File: config.mk
export PLATFORM = ihp-sg13g2
export DESIGN_NAME = uart_word_tx
export DESIGN_NICKNAME = d
export VERILOG_FILES = /design/src/rtl/uart_pkg.sv /design/src/rtl/uart_byte_tx.sv /design/src/rtl/uart_word_tx.sv
export SDC_FILE = /design/constraint.sdc
export NUM_CORES = 1
export LEC_CHECK = 0
export BUFFER_PORTS_ARGS = -buffer_cell sg13g2_buf_2
export CAP_MARGIN = 0
export CORE_MARGIN = 25
export CORE_UTILIZATION = 40
export DETAILED_ROUTE_END_ITERATION = 10
export HOLD_SLACK_MARGIN = 0.03
export PLACE_DENSITY = 0.59
export SYNTH_ARGS = -nofsm -noshare
export SYNTH_HDL_FRONTEND = slang
export SYNTH_SLANG_ARGS = --single-unit
File: constraint.sdc
create_clock -name CLK -period 2.6 [get_ports CLK]
set_input_delay 0.52 -clock CLK [delete_from_list [all_inputs] [get_ports CLK]]
set_output_delay 0.52 -clock CLK [all_outputs]
set_load 0.01 [all_outputs]
File: src/rtl/uart_pkg.sv
// uart_pkg: shared FSM encodings and defaults for uart_word_tx; UART_WORD_TX_PARITY_EN adds the parity state
package uart_pkg;
  localparam int DEF_CLKS_PER_BIT = 5208;
  localparam int DEF_GAP_CLKS = 5;
  localparam int DATA_BITS = 8;
  typedef enum logic [2:0] {
    B_IDLE,
    B_START,
    B_DATA,
`ifdef UART_WORD_TX_PARITY_EN
    B_PARITY,
`endif
    B_STOP,
    B_GAP
  } byte_state_t;
  typedef enum logic [1:0] {W_IDLE, W_LSB, W_MSB} word_state_t;
endpackage

File: src/rtl/uart_byte_tx.sv
// uart_byte_tx: one 8N1 byte (8E1 with UART_WORD_TX_PARITY_EN) plus idle gap, chaining straight into the next byte
module uart_byte_tx
  import uart_pkg::*;
#(
  parameter int CLKS_PER_BIT = DEF_CLKS_PER_BIT,
  parameter int GAP_CLKS = DEF_GAP_CLKS
) (
  input  logic                 CLK,
  input  logic                 RESET,
  input  logic [DATA_BITS-1:0] byte_in,
  input  logic                 byte_start,
  output logic                 byte_done,
  output logic                 line_out
);
  localparam int CW = (CLKS_PER_BIT > 1) ? $clog2(CLKS_PER_BIT) : 1;
  localparam int GW = (GAP_CLKS > 1) ? $clog2(GAP_CLKS) : 1;
  byte_state_t state;
  logic [CW-1:0] cnt;
  logic [GW-1:0] gap_cnt;
  logic [2:0] bit_idx;
  logic [DATA_BITS-1:0] sh;
  logic bit_last, gap_last;
`ifdef UART_WORD_TX_PARITY_EN
  logic par;
`endif
  assign bit_last = cnt == CW'(CLKS_PER_BIT - 1);
  assign gap_last = gap_cnt == GW'(GAP_CLKS - 1);
  assign byte_done = (GAP_CLKS == 0) ? (state == B_STOP && bit_last) : (state == B_GAP && gap_last);
  // Byte FSM with registered line; a start on the done cycle begins the next start bit with no idle cycle
  always_ff @(posedge CLK or negedge RESET)
    if (!RESET) begin
      state <= B_IDLE;
      cnt <= '0;
      gap_cnt <= '0;
      bit_idx <= '0;
      sh <= '0;
      line_out <= 1'b1;
`ifdef UART_WORD_TX_PARITY_EN
      par <= 1'b0;
`endif
    end else if (byte_start && (state == B_IDLE || byte_done)) begin
      state <= B_START;
      cnt <= '0;
      bit_idx <= '0;
      sh <= byte_in;
      line_out <= 1'b0;
`ifdef UART_WORD_TX_PARITY_EN
      par <= ^byte_in;
`endif
    end else if (state != B_IDLE) begin
      cnt <= bit_last ? '0 : cnt + 1'b1;
      case (state)
        B_START: if (bit_last) begin
          state <= B_DATA;
          line_out <= sh[0];
        end
        B_DATA: if (bit_last) begin
          sh <= sh >> 1;
          bit_idx <= bit_idx + 1'b1;
          if (bit_idx == 3'(DATA_BITS - 1)) begin
`ifdef UART_WORD_TX_PARITY_EN
            state <= B_PARITY;
            line_out <= par;
`else
            state <= B_STOP;
            line_out <= 1'b1;
`endif
          end else line_out <= sh[1];
        end
`ifdef UART_WORD_TX_PARITY_EN
        B_PARITY: if (bit_last) begin
          state <= B_STOP;
          line_out <= 1'b1;
        end
`endif
        B_STOP: if (bit_last) begin
          state <= (GAP_CLKS == 0) ? B_IDLE : B_GAP;
          gap_cnt <= '0;
        end
        B_GAP: begin
          gap_cnt <= gap_cnt + 1'b1;
          if (gap_last) state <= B_IDLE;
        end
        default: state <= B_IDLE;
      endcase
    end
endmodule

File: src/rtl/uart_word_tx.sv
// uart_word_tx: sends 16-bit words as two UART bytes, LSB byte first; UART_WORD_TX_PARITY_EN enables even parity
module uart_word_tx
  import uart_pkg::*;
#(
  parameter int CLKS_PER_BIT = DEF_CLKS_PER_BIT,
  parameter int GAP_CLKS = DEF_GAP_CLKS
) (
  input  logic        CLK,
  input  logic        RESET,
  input  logic [15:0] tx_word,
  input  logic        tx_valid,
  output logic        tx_ready,
  output logic        uart_tx_pin,
  output logic        tx_busy,
  output logic [15:0] words_sent
);
  word_state_t w_state;
  logic [15:0] shadow;
  logic start_p, accept, byte_done, byte_start;
  logic [DATA_BITS-1:0] byte_in;
  assign tx_ready = w_state == W_IDLE;
  assign accept = tx_valid && tx_ready;
  assign byte_start = start_p || (w_state == W_LSB && byte_done);
  assign byte_in = byte_done ? shadow[15:8] : shadow[7:0];
  // Word FSM: latch on handshake, hand LSB then MSB to the byte engine, count completed words
  always_ff @(posedge CLK or negedge RESET)
    if (!RESET) begin
      w_state <= W_IDLE;
      shadow <= '0;
      start_p <= 1'b0;
      tx_busy <= 1'b0;
      words_sent <= '0;
    end else begin
      start_p <= accept;
      if (accept) begin
        shadow <= tx_word;
        w_state <= W_LSB;
        tx_busy <= 1'b1;
      end else if (byte_done && w_state == W_LSB) w_state <= W_MSB;
      else if (byte_done && w_state == W_MSB) begin
        w_state <= W_IDLE;
        tx_busy <= 1'b0;
        words_sent <= words_sent + 1'b1;
      end
    end
  uart_byte_tx #(.CLKS_PER_BIT(CLKS_PER_BIT), .GAP_CLKS(GAP_CLKS)) u_byte (
    .CLK(CLK),
    .RESET(RESET),
    .byte_in(byte_in),
    .byte_start(byte_start),
    .byte_done(byte_done),
    .line_out(uart_tx_pin)
  );
endmodule

# Word-level counts from Yosys, hierarchy flattened
# Cells that the tools add are included.
[word_totals]
regBits = 67
inputBits = 19
out_inout_bits = 19
wordCells = 91
[classes]
add_sub_neg = 4
n_eq_ne = 16
n_mux = 34
bitwise = 3
n_reduce_logical = 23
[op_table]
columns = ["operator", "n"]
rows = [
  ["two-way mux 8 bit", 5],
  ["two-way mux 13 bit", 3],
  ["two-way mux 3 bit", 12],
  ["adder 16 x 1 -> 16 bit (second input constant)", 1],
  ["adder 13 x 1 -> 13 bit (second input constant)", 1],
  ["equality test 13 bit (second input constant)", 1],
  ["case mux 3 bit (4 select lines)", 1],
  ["nonzero test 2 bit", 5],
  ["equality test 3 bit (second input constant)", 3],
  ["inequality test 3 x 1 -> 1 bit (second input constant)", 3],
  ["nonzero test 3 bit", 3],
  ["two-way mux 1 bit", 8],
  ["AND reduction 4 bit", 2],
  ["adder 3 x 1 -> 3 bit (second input constant)", 2],
  ["equality test 3 x 2 -> 1 bit (second input constant)", 2],
  ["two-way mux 2 bit", 3],
  ["inequality test 3 x 2 -> 1 bit (second input constant)", 2],
  ["case mux 3 bit (2 select lines)", 1],
  ["AND reduction 3 bit", 2],
  ["AND reduction 6 bit", 1],
  ["logical AND 1 bit", 5],
  ["equality test 3 x 1 -> 1 bit (second input constant)", 1],
  ["zero test 3 bit", 1],
  ["inverter 1 bit", 3],
  ["other kinds (8)", 9],
]

# Logic depth before layout (Yosys ltp)
# Gate-level depths: netlist of run 1.
[depth]
depth_word = 7
ltp_mapped = 8
mapped_depth_nobuf = 5

# Modules after synthesis
# A second synthesis of run 1 with hierarchy kept.
[unflattened]
cells_unflattened = 298
area_unflattened_um2 = 5882.2
[by_module_without_submodules]
columns = ["mod", "n_inst", "cells_per_inst", "area_each_um2", "seq_area_each_um2"]
rows = [
  ["uart_byte_tx", 1, 182, 3053.6, 1518.7],
  ["uart_word_tx", 1, 116, 2828.6, 1763.6],
]

# Worst setup path before layout of run 1
# OpenSTA, ideal clock, no wires.
[synth_timing]
path_kind = "in2reg"
from = "input port tx_valid"
to = "register shadow[10]"
setup_time_ns = 0.122
arrival_ns = 1.236
required_time_ns = 2.478
slack_ns = 1.242
path_stages = 5
n_path_buf = 2
path_cell_list = "inv_1 -> nor3_1 -> buf_1 -> buf_1 -> mux2_1"
[synth_via]
elab_chain_cells = 1
[synth_rtl]
columns = ["element", "line_no", "text"]
rows = [
  ["start: declaration", "uart_word_tx.sv:11", "input logic tx_valid,"],
  ["logical AND 1 bit", "uart_word_tx.sv:22", "assign accept = tx_valid && tx_ready;"],
  ["net accept", "uart_word_tx.sv:19", "logic start_p, accept, byte_done, byte_start;"],
  ["end signal: assignment", "uart_word_tx.sv:36", "shadow <= tx_word;"],
  ["end: declaration", "uart_word_tx.sv:18", "logic [15:0] shadow;"],
]
# The timed path passes the listed nets, and every way through them passes these cells.
# A chain may end at the register's enable or synchronous reset.

# Final worst setup path of run 1
[layout_timing]
from = "register u_byte.state[0]"
to = "register words_sent[13]"
[layout_via]
elab_chain_cells = 5
word_cells_on_any_way = 6
classes_between = "eq/ne (1); bitwise (1); reduce/logical (4)"
[layout_rtl]
columns = ["element", "line_no", "text"]
rows = [
  ["start: declaration", "uart_byte_tx.sv:17", "byte_state_t state;"],
  ["start signal: assignment", "uart_byte_tx.sv:77", "state <= (GAP_CLKS == 0) ? B_IDLE : B_GAP;"],
  ["equality test 3 bit (*)", "uart_byte_tx.sv:28", "assign byte_done = (GAP_CLKS == 0) ? (state == B_STOP && bit_last) : (state == B_GAP && gap_last);"],
  ["logical AND 1 bit (*)", "uart_byte_tx.sv:28", ""],
  ["logical AND 1 bit", "uart_word_tx.sv:39", "end else if (byte_done && w_state == W_LSB) w_state <= W_MSB;"],
  ["inverter 1 bit (no line)", "-", ""],
  ["AND reduction 3 bit (no line) (*)", "-", ""],
  ["end signal: assignment", "uart_word_tx.sv:43", "words_sent <= words_sent + 1'b1;"],
  ["end: declaration", "uart_word_tx.sv:15", "output logic [15:0] words_sent"],
]
# Every way passes the cells marked *; elsewhere a longest branch is shown, timed or not.

==> results.sh, run 1 <==
export IMPL_cts_buffers=17
export IMPL_slew_viol_final=0
export IMPL_cp_max_fo=7
export IMPL_pin_count=38
export IMPL_ir_drop_mv=4.02
export IMPL_crit_required_ns=2.81
export IMPL_setup_viol=0
export IMPL_die_w_um=172
export IMPL_cts_buffer_depth=2
export IMPL_yosys_register_bits=67
export IMPL_wire_per_inst_um=24.5
export IMPL_grt_max_degree=17
export IMPL_place_congestion=0.465
export IMPL_synth_nets=308
export IMPL_status="complete, but fails checks"
export IMPL_crit_slowest_cell="nand4_1"
export IMPL_clk_pin_slew_worst_paths_ns=0.03
export IMPL_wirelength_um=8950
export IMPL_drive_gt1_share_pct=17.8
export IMPL_holdCritStartpoint="words_sent[15]$_DFFE_PN0P_"
export IMPL_post_cts_resized=0
export IMPL_synth_cells=289
export IMPL_yosys_area_top_type="dfrbpq_1"
export IMPL_drv_fanout=1
export IMPL_antenna_found_initial=0
export IMPL_grt_usage_pct=4.48
export IMPL_yosysSeqAreaShare_pct=55.2
export IMPL_num_nets_final=373
export IMPL_fin_ws_ns=0.987
export IMPL_critPathLaunchType="register"
export IMPL_setup_tns_ns=0
export IMPL_violations="max-fanout violations"
export IMPL_crit_arrival_ns=1.82
export IMPL_final_common_cell="dfrbpq_1"
export IMPL_critPathCaptureType="register"
export IMPL_vias=2179
export IMPL_fillers=825
export IMPL_ys_warn_count=1
export IMPL_row_count=31
export IMPL_antenna_cells=0
export IMPL_slowest_delay_ns=0.48
export IMPL_viasPerCell=5.97
export IMPL_intPower_uw=2000
export IMPL_grt_pass1_wl_um=14700
export IMPL_postCtsSetupBuffers=0
export IMPL_p_leak_uw=0.504
export IMPL_avgSynthCellArea_sq_um=20.6
export IMPL_stdcell_count=365
export IMPL_hp_class="reg2reg"
export IMPL_postCtsHoldBufs=0
export IMPL_reg2reg_from="u_byte.state[0]$_DFFE_PN0P_"
export IMPL_layout_common_cells="67 x dfrbpq_1, 40 x mux2_1, 38 x buf_2"
export IMPL_period_minus_slack_ns=1.61
export IMPL_dp_hpwl_um=6740
export IMPL_swShare_pct=16.1
export IMPL_slew_headroom_pct=80.8
export IMPL_nWellTaps=0
export IMPL_drc=0
export IMPL_die_y_um=172
export IMPL_critPathLaunch="u_byte.state[0]$_DFFE_PN0P_"
export IMPL_hold_viol_final=0
export IMPL_cts_tree="done"
export IMPL_clockRootBuffer="buf_4"
export IMPL_clock_fmax_mhz=620
export IMPL_core_sq_um=14200
export IMPL_rsz0062_at_grt="no"
export IMPL_multi_input_area_sq_um=2430
export IMPL_syn_area_sq_um=5940
export IMPL_synth_top_area_share_pct=55.2
export IMPL_worstMarginPinSlew_ns=0.481
export IMPL_gr_total_overflow=0
export IMPL_dr_pass1_iters=4
export IMPL_area_delta_synth_final_pct=13.2
export IMPL_finalPower_uw=2380
export IMPL_insertion_delay_ns=0.34
export IMPL_synthTopCellsByArea="dfrbpq_1 55%, mux2_1 12%, xnor2_1 3.7%"
export IMPL_p_clk_share_pct=32.6
export IMPL_cp_top_family="simple AND/OR/NAND/NOR gates"
export IMPL_port_buffers=37
export IMPL_fin_worst_skew_ns=0.00432
export IMPL_crit_top_cell="nor4_2"
export IMPL_period_share_pct=62.0
export IMPL_detail_route_antenna_nets=0
export IMPL_regArea_sq_um=3280
export IMPL_cellPowerDensity_nw_per_um2=354
export IMPL_dpl_cell_count=335
export IMPL_synthDistinctLibCells=32
export IMPL_grt_pass1_vias=2386
export IMPL_htreeDepth=4
export IMPL_cap_violations=0
export IMPL_pwr_share_comb_pct=4.4
export IMPL_worst_path_buf_inv=0
export IMPL_start_util_pct=41.8
export IMPL_path_cells="or2_2 > nor4_2 > nand4_1 > nor4_2 > xnor2_1"
export IMPL_p_seq_share_pct=62.9
export IMPL_power_switching_uw=383
export IMPL_dr_first_iter_drc_count=81
export IMPL_cts_sink_count=67
export IMPL_die_area_sq_um=29500
export IMPL_criticalPathCategory="reg2reg"
export IMPL_pre_cts_ws_ns=0.984
-- synthesized netlist by cell type, drive strengths merged --
cell,instances
nor2b,5
nand2b,8
mux2,40
a21o,4
or3,6
nand3b,2
o21ai,8
buf,12
nor3,9
nor4,9
and3,3
xnor2,15
a22oi,2
and4,1
and2,2
nand3,15
or4,1
nand4,6
dfrbpq,67
inv,12
a21oi,6
or2,2
xor2,14
nand2,20
nor2,20
-- metrics by stage --
step	util (%)	hold slack, ns	cell area [sq um]
after floorplan	-	0.264	5940
after global placement	44.0	0.267	6260
after detailed placement	44.0	0.275	6260
after CTS	47.3	0.281	6730
after global routing	47.3	0.299	6730
final	47.3	0.277	6730
-- metal layers --
metal   part of all wire (%)  routed length [um]  track usage (%)  vias to the layer above
Metal2                    52                4660             10.4                      975
Metal4                  0.87                  78                0                        0
Metal1                     -                   -                -                     1189
Metal3                    47                4210             7.81                       15
Metal5                     0                   0                0                        -
-- power by group through the flow --
stage,registers (uW),logic [uW],clock network (uW)
3_3_place_gp,1510,105,0
6_report,1500,106,776
3_5_place_dp,1510,107,0
5_1_grt,1500,121,838
2_1_floorplan,1500,68.9,0
4_1_cts,1500,108,798
-- area by class of cell --
| cell class | count | area share, % |
|---|---|---|
| clock inverter | 13 | 1.05 |
| timing repair buffer | 58 | 7.28 |
| inverter | 12 | 0.971 |
| multi-input combinational | 198 | 36.1 |
| clock buffer | 17 | 5.83 |
| sequential | 67 | 48.8 |
-- sequential cells by signal (all words and copies together) (netlist names) --
register	count
u_byte.line_out	1
w_state	2
words_sent	16
start_p	1
u_byte.bit_idx	3
u_byte.sh	8
u_byte.cnt	13
tx_busy	1
u_byte.gap_cnt	3
shadow	16
u_byte.state	3
-- worst paths after layout --
path,slack [ns],to,cells past startpoint
worst max register to register,0.99,words_sent[13]$_DFFE_PN0P_,5
worst max-delay path,0.99,words_sent[13]$_DFFE_PN0P_,5
worst min register to register,0.28,words_sent[15]$_DFFE_PN0P_,1
min in group asynchronous,0.39,words_sent[13]$_DFFE_PN0P_,1
worst min-delay path,0.28,words_sent[15]$_DFFE_PN0P_,1
max in group asynchronous,1.58,shadow[6]$_DFFE_PN0P_,4
-- cell families (layout without fill, tap and decap cells) --
kind of cell	count (synthesis)	count (layout)	synth area share, %
flip-flops	67	67	55.2
multiplexers	40	40	12.2
XOR/XNOR	29	29	7.08
buffers and inverters	24	100	3.94
AO/OA/AOI/OAI	20	20	3.36
AND/OR/NAND/NOR	109	109	18.2
Power figures use the tool's default switching activity.
==> run 2: changes to the inputs <==
--- a/config.mk
+++ b/config.mk
@@ -5,13 +5,14 @@
 export SDC_FILE = /design/constraint.sdc
 export NUM_CORES = 1
 export LEC_CHECK = 0
+export ABC_AREA = 1
 export BUFFER_PORTS_ARGS = -buffer_cell sg13g2_buf_2
 export CAP_MARGIN = 0
 export CORE_MARGIN = 25
 export CORE_UTILIZATION = 40
 export DETAILED_ROUTE_END_ITERATION = 10
 export HOLD_SLACK_MARGIN = 0.03
-export PLACE_DENSITY = 0.59
+export PLACE_DENSITY = 0.62
 export SYNTH_ARGS = -nofsm -noshare
 export SYNTH_HDL_FRONTEND = slang
 export SYNTH_SLANG_ARGS = --single-unit
==> constraint.sdc (replaced) <==
create_clock -name CLK -period 1.35 [get_ports CLK]
set_input_delay 0.27 -clock CLK [delete_from_list [all_inputs] [get_ports CLK]]
set_output_delay 0.27 -clock CLK [all_outputs]
set_load 0.01 [all_outputs]
==> results.sh, run 2 <==
export IMPL_syn_area_sq_um=5830
export IMPL_critPathCaptureType="register"
export IMPL_synth_common_cells="67 x dfrbpq_1, 57 x nand2_1, 52 x inv_1"
export IMPL_core_sq_um=14100
export IMPL_cap_violations=0
export IMPL_ir_drop_mv=10.9
export IMPL_cellPowerDensity_nw_per_um2=779
export IMPL_grt_max_degree=17
export IMPL_reg_top3="shadow: 16 flops, words_sent: 16 flops, u_byte.cnt: 13 flops"
export IMPL_dr_pass1_iters=4
export IMPL_clockRootBuffer="buf_4"
export IMPL_place_congestion=0.484
export IMPL_num_nets_final=503
export IMPL_die_area_sq_um=29100
export IMPL_p_leak_uw=0.459
export IMPL_clock_fmax_mhz=729
export IMPL_reg2reg_from="u_byte.gap_cnt[0]$_DFFE_PN0P_"
export IMPL_htreeDepth=4
export IMPL_r2r_end="u_byte.cnt[12]$_DFFE_PN0P_"
export IMPL_insertion_delay_ns=0.33
export IMPL_hold_viol_final=0
export IMPL_cts_sink_count=67
export IMPL_layout_common_cells="59 x inv_1, 58 x dfrbpq_1, 56 x buf_2"
export IMPL_gr_total_overflow=0
export IMPL_period_minus_slack_ns=1.37
export IMPL_rsz0062_at_grt="yes"
export IMPL_detail_route_antenna_nets=0
export IMPL_cp_max_fo=5
export IMPL_synthDistinctLibCells=30
export IMPL_r2r_cells=12
export IMPL_period_share_pct=102
export IMPL_dp_hpwl_um=7360
export IMPL_yosysSeqAreaShare_pct=56.3
export IMPL_grt_pass1_wl_um=15900
export IMPL_yosysMostFrequentCell="dfrbpq_1"
export IMPL_setup_tns_ns=-0.0766
export IMPL_die_w_um=171
export IMPL_hold_path_depth=3
export IMPL_synth_top_area_share_pct=56.3
export IMPL_grt_pass1_vias=2732
export IMPL_synthTopCellsByArea="dfrbpq_1 56%, nand2_1 7.1%, o21ai_1 5.1%"
export IMPL_pin_count=38
export IMPL_area_delta_synth_final_pct=26.9
export IMPL_drv_fanout=1
export IMPL_setup_viol=7
export IMPL_fin_worst_skew_ns=0.00653
export IMPL_critPathLaunchType="register"
export IMPL_crit_arrival_ns=1.57
export IMPL_multi_input_area_sq_um=2330
export IMPL_die_y_um=171
export IMPL_worstHoldEndpoint="shadow[10]$_DFFE_PN0P_"
export IMPL_wirelength_um=10200
export IMPL_fillers=798
export IMPL_finalPower_uw=5760
export IMPL_final_common_cell="inv_1"
export IMPL_cts_tree="done"
export IMPL_dr_first_iter_drc_count=88
export IMPL_violations="max-fanout violations, negative setup slack"
export IMPL_synth_nets=378
export IMPL_reg2reg_slack_ns=-0.02
export IMPL_nWellTaps=0
export IMPL_vias=2716
export IMPL_drc=0
export IMPL_cts_buffers=17
export IMPL_viasPerCell=5.49
export IMPL_crit_required_ns=1.55
export IMPL_worstMarginPinSlew_ns=0.257
export IMPL_hp_class="in2reg"
export IMPL_antenna_cells=0
export IMPL_regArea_sq_um=3300
export IMPL_ys_warn_count=1
export IMPL_holdCritStartpoint="tx_word[10]"
export IMPL_criticalPathCategory="reg2reg"
export IMPL_drive_gt1_share_pct=28.5
export IMPL_synth_ff_type="dfrbpq_1"
export IMPL_slew_viol_final=0
export IMPL_antenna_found_initial=0
export IMPL_start_util_pct=41.5
export IMPL_avgSynthCellArea_sq_um=16.2
export IMPL_slew_headroom_pct=89.7
export IMPL_clk_pin_slew_worst_paths_ns=0.03
export IMPL_status="complete, but fails checks"
export IMPL_row_count=31
export IMPL_cts_buffer_depth=2
export IMPL_synth_cells=359
export IMPL_fin_ws_ns=-0.0224
export IMPL_port_buffers=37
export IMPL_yosys_area_top_type="dfrbpq_1"
export IMPL_grt_usage_pct=4.75
export IMPL_wire_per_inst_um=20.7
export IMPL_yosys_register_bits=67
[run 2: changes by cell type in the layout (fill, tap and decap cells not counted), moves of 10 or more]
cell | previous run | this run
a21oi_1 | 6 | 19
buf_1 | 20 | 54
buf_2 | 38 | 56
inv_1 | 25 | 59
mux2_1 | 40 | 11
nand2_1 | 19 | 45
nand2_2 | 1 | 15
nor2_2 | 0 | 11
nor3_2 | 0 | 11
o21ai_1 | 8 | 33
xor2_1 | 14 | 4
[run 2: area by class of cell]
| cell class | count | share of cell area (%) |
|---|---|---|
| multi-input combinational | 229 | 31.5 |
| sequential | 67 | 44.6 |
| clock inverter | 13 | 0.957 |
| timing repair buffer | 115 | 13.4 |
| inverter | 54 | 4.27 |
| clock buffer | 17 | 5.30 |
[run 2: worst max-delay path by stage]
stage | start | cells past startpoint | end | slack (ns)
finish | u_byte.gap_cnt[0]$_DFFE_PN0P_ | 12 | u_byte.cnt[12]$_DFFE_PN0P_ | -0.02
CTS | u_byte.state[0]$_DFFE_PN0P_ | 8 | u_byte.cnt[7]$_DFFE_PN0P_ | 0.01
detailed placement | u_byte.gap_cnt[0]$_DFFE_PN0P_ | 12 | u_byte.sh[2]$_DFFE_PN0P_ | -0.03
global route | u_byte.gap_cnt[0]$_DFFE_PN0P_ | 13 | u_byte.sh[5]$_DFFE_PN0P_ | -0.11
floorplan | u_byte.state[2]$_DFFE_PN0P_ | 11 | words_sent[10]$_DFFE_PN0P_ | 0.008
global placement | u_byte.gap_cnt[0]$_DFFE_PN0P_ | 12 | u_byte.sh[2]$_DFFE_PN0P_ | 0.05
[run 2: through the flow]
step                      util [%]  cell area [sq um]  worst slack (ns)  hold WS (ns)  std cells
after global routing          52.6               7400            -0.111        0.0832        495
after detailed placement      45.9               6450           -0.0297         0.280        436
after CTS                     49.8               7000            0.0115         0.106        475
final                         52.6               7400           -0.0224         0.119        495
after global placement        45.9               6450            0.0463         0.269        436
after floorplan                  -               5830           0.00808         0.268        359
[run 2: critical path, cell delays in order, from the launching register on]
cell	delay (ns)
dfrbpq_2	0.19
inv_4	0.03
nand2_2	0.06
nor2_2	0.09
nand4_1	0.12
buf_2	0.11
buf_1	0.07
nand3_1	0.11
buf_2	0.13
nand4_1	0.16
nand2_1	0.06
nand2_1	0.05
nor2_1	0.05
[run 2: what timing repair did]
item | in CTS | in global routing
endpoints found under the setup margin | 8 | 38
hold buffers | 0 | 0
setup buffers | 9 | 22
pin swaps | 1 | 22
hold endpoints to repair | 0 | 0
gates resized for setup | 6 | 64
gates cloned | 0 | 0
[run 2: layer usage]
| metal | vias to the layer above | GRT usage (%) | wire length (um) |
|---|---|---|---|
| Metal5 | - | 0 | 0 |
| Metal2 | 1212 | 11.5 | 5580 |
| Metal3 | 34 | 7.86 | 4520 |
| Metal4 | 0 | 0 | 138 |
| Metal1 | 1470 | - | - |
[run 2: report_power, final]
part / switching (uW) / total [uW] / internal, uW
Combinational: 506 / 911 / 405
Clock: 571 / 1490 / 920
Sequential: 137 / 3360 / 3220
Total: 1210 / 5760 / 4550
[run 2: kinds of logic (layout without fill, tap and decap cells)]
logic type,Yosys count,count (layout),share of synthesized area (%)
AND/OR/NAND/NOR,146,146,20.7
flip-flops,67,67,56.3
buffers and inverters,63,199,6.78
AO/OA/AOI/OAI,57,57,9.09
XOR/XNOR,15,15,3.73
multiplexers,11,11,3.42
==> run 3: changes to the inputs <==
--- a/config.mk
+++ b/config.mk
@@ -10,6 +10,7 @@
 export CAP_MARGIN = 0
 export CORE_MARGIN = 25
 export CORE_UTILIZATION = 40
+export CTS_BUF_LIST = sg13g2_buf_4
 export DETAILED_ROUTE_END_ITERATION = 10
 export HOLD_SLACK_MARGIN = 0.03
 export PLACE_DENSITY = 0.62
==> results.sh, run 3 (synthesized netlist as in run 2, its figures left out) <==
export IMPL_period_minus_slack_ns=1.36
export IMPL_reg2reg_slack_ns=-0.005
export IMPL_setup_viol=3
export IMPL_crit_end="u_byte.sh[5]$_DFFE_PN0P_"
export IMPL_status="complete, but fails checks"
export IMPL_violations="max-fanout violations, negative setup slack"
export IMPL_port_buffers=37
export IMPL_cts_buffer_depth=2
export IMPL_ir_drop_mv=12.4
export IMPL_grt_pass1_vias=2743
export IMPL_metal4_length_um=296
export IMPL_gr_total_overflow=0
export IMPL_wl_metal3_um=4510
export IMPL_slew_headroom_pct=91.9
export IMPL_wl_metal2_um=5530
export IMPL_drive_gt1_share_pct=25.7
export IMPL_whs_ns=0.166
export IMPL_rsz0062_at_grt="yes"
export IMPL_grt_usage_pct=4.74
export IMPL_stdcell_count=505
export IMPL_pin_count=38
export IMPL_final_common_cell="buf_1"
export IMPL_crit_arrival_ns=1.51
export IMPL_criticalPathCategory="reg2reg"
export IMPL_crit_required_ns=1.50
export IMPL_p_leak_uw=0.458
export IMPL_clock_fmax_mhz=738
export IMPL_r2r_cells=13
export IMPL_clockRootBuffer="buf_4"
export IMPL_critPathLaunch="u_byte.gap_cnt[0]$_DFFE_PN0P_"
export IMPL_cp_max_fo=7
export IMPL_holdCritStartpoint="tx_word[10]"
export IMPL_cellPowerDensity_nw_per_um2=716
export IMPL_insertion_delay_ns=0.28
export IMPL_grt_pass1_wl_um=15900
export IMPL_htreeDepth=4
export IMPL_viasPerCell=5.43
export IMPL_grt_max_degree=17
export IMPL_dr_pass1_iters=4
export IMPL_dr_max_layer_used="Metal4"
export IMPL_slew_viol_final=0
export IMPL_nWellTaps=0
export IMPL_clk_pin_slew_worst_paths_ns=0.04
export IMPL_reg_top3="shadow: 16 flops, words_sent: 16 flops, u_byte.cnt: 13 flops"
export IMPL_hold_viol_final=0
export IMPL_vias=2742
export IMPL_detail_route_antenna_nets=0
export IMPL_reg2reg_from="u_byte.gap_cnt[0]$_DFFE_PN0P_"
export IMPL_wirelength_um=10300
export IMPL_dr_first_iter_drc_count=114
export IMPL_num_nets_final=513
export IMPL_dp_hpwl_um=7360
export IMPL_die_w_um=171
export IMPL_dpl_cell_count=436
export IMPL_area_delta_synth_final_pct=25.5
export IMPL_row_count=31
export IMPL_fin_worst_skew_ns=0.00562
export IMPL_hp_class="in2reg"
export IMPL_die_y_um=171
export IMPL_start_util_pct=41.5
export IMPL_drv_fanout=1
export IMPL_fin_ws_ns=-0.00514
export IMPL_critPathCaptureType="register"
export IMPL_drc=0
export IMPL_cts_sink_count=67
export IMPL_cap_violations=0
export IMPL_r2r_end="u_byte.sh[5]$_DFFE_PN0P_"
export IMPL_die_area_sq_um=29100
export IMPL_antenna_cells=0
export IMPL_cts_tree="done"
export IMPL_critPathLaunchType="register"
export IMPL_postCtsHoldBufs=0
export IMPL_wire_per_inst_um=20.5
export IMPL_layout_common_cells="65 x buf_1, 60 x inv_1, 59 x dfrbpq_1"
export IMPL_cts_buffers=17
export IMPL_period_share_pct=100
export IMPL_fillers=820
export IMPL_worstMarginPinSlew_ns=0.202
export IMPL_place_congestion=0.484
export IMPL_core_sq_um=14100
export IMPL_antenna_found_initial=0
## run 3: timing repair
action	in CTS	in global routing
setup buffers	9	31
pin swaps	1	27
gates resized for setup	5	54
setup endpoints to repair	10	38
## run 3: final cells by class
cell class,instances,area (sq um),area share [%]
Inverter,54,314,4.29
Clock inverter,13,70.8,0.968
Clock buffer,17,247,3.37
Sequential cell,67,3300,45.1
Timing Repair Buffer,125,1110,15.1
Multi-Input combinational cell,229,2280,31.2
## run 3: critical path: stages, from the launching register on
cell	delay [ns]
dfrbpq_2	0.20
inv_4	0.03
nand2_2	0.06
nor2_2	0.08
nand4_1	0.12
buf_2	0.12
nand2_2	0.03
and2_2	0.11
inv_2	0.03
and2_2	0.10
nor2_2	0.10
buf_4	0.14
nand2_1	0.06
o21ai_1	0.04
## run 3: through the flow
stage	cell area, sq um	utilization, %	setup TNS [ns]	setup WS [ns]	power [uW]
floorplan	5830	-	0	0.00808	3870
global placement	6450	45.9	0	0.0463	4120
detailed placement	6450	45.9	-0.0625	-0.0297	4150
CTS	6850	48.7	0	0.0120	5130
global route	7310	52.0	-0.973	-0.0952	5500
finish	7310	52.0	-0.00820	-0.00514	5240
## run 3: per-layer routing
metal   vias up  global-route usage, %
Metal1     1491                      -
Metal2     1209                   11.4
Metal3       42                   7.95
Metal4        0                      0
Metal5        -                      0
## run 3: worst min path at each step
stage / end / cells after the start
after floorplan: u_byte.line_out$_DFFE_PN1P_ / 2
after global placement: words_sent[15]$_DFFE_PN0P_ / 1
after detailed placement: words_sent[3]$_DFFE_PN0P_ / 1
after CTS: shadow[12]$_DFFE_PN0P_ / 3
after global routing: shadow[9]$_DFFE_PN0P_ / 3
final: shadow[10]$_DFFE_PN0P_ / 3
## run 3: report_power, final
group          total [uW]  internal (uW)  switching, uW
Sequential           3350           3220            138
Combinational         909            409            500
Clock                 975            487            488
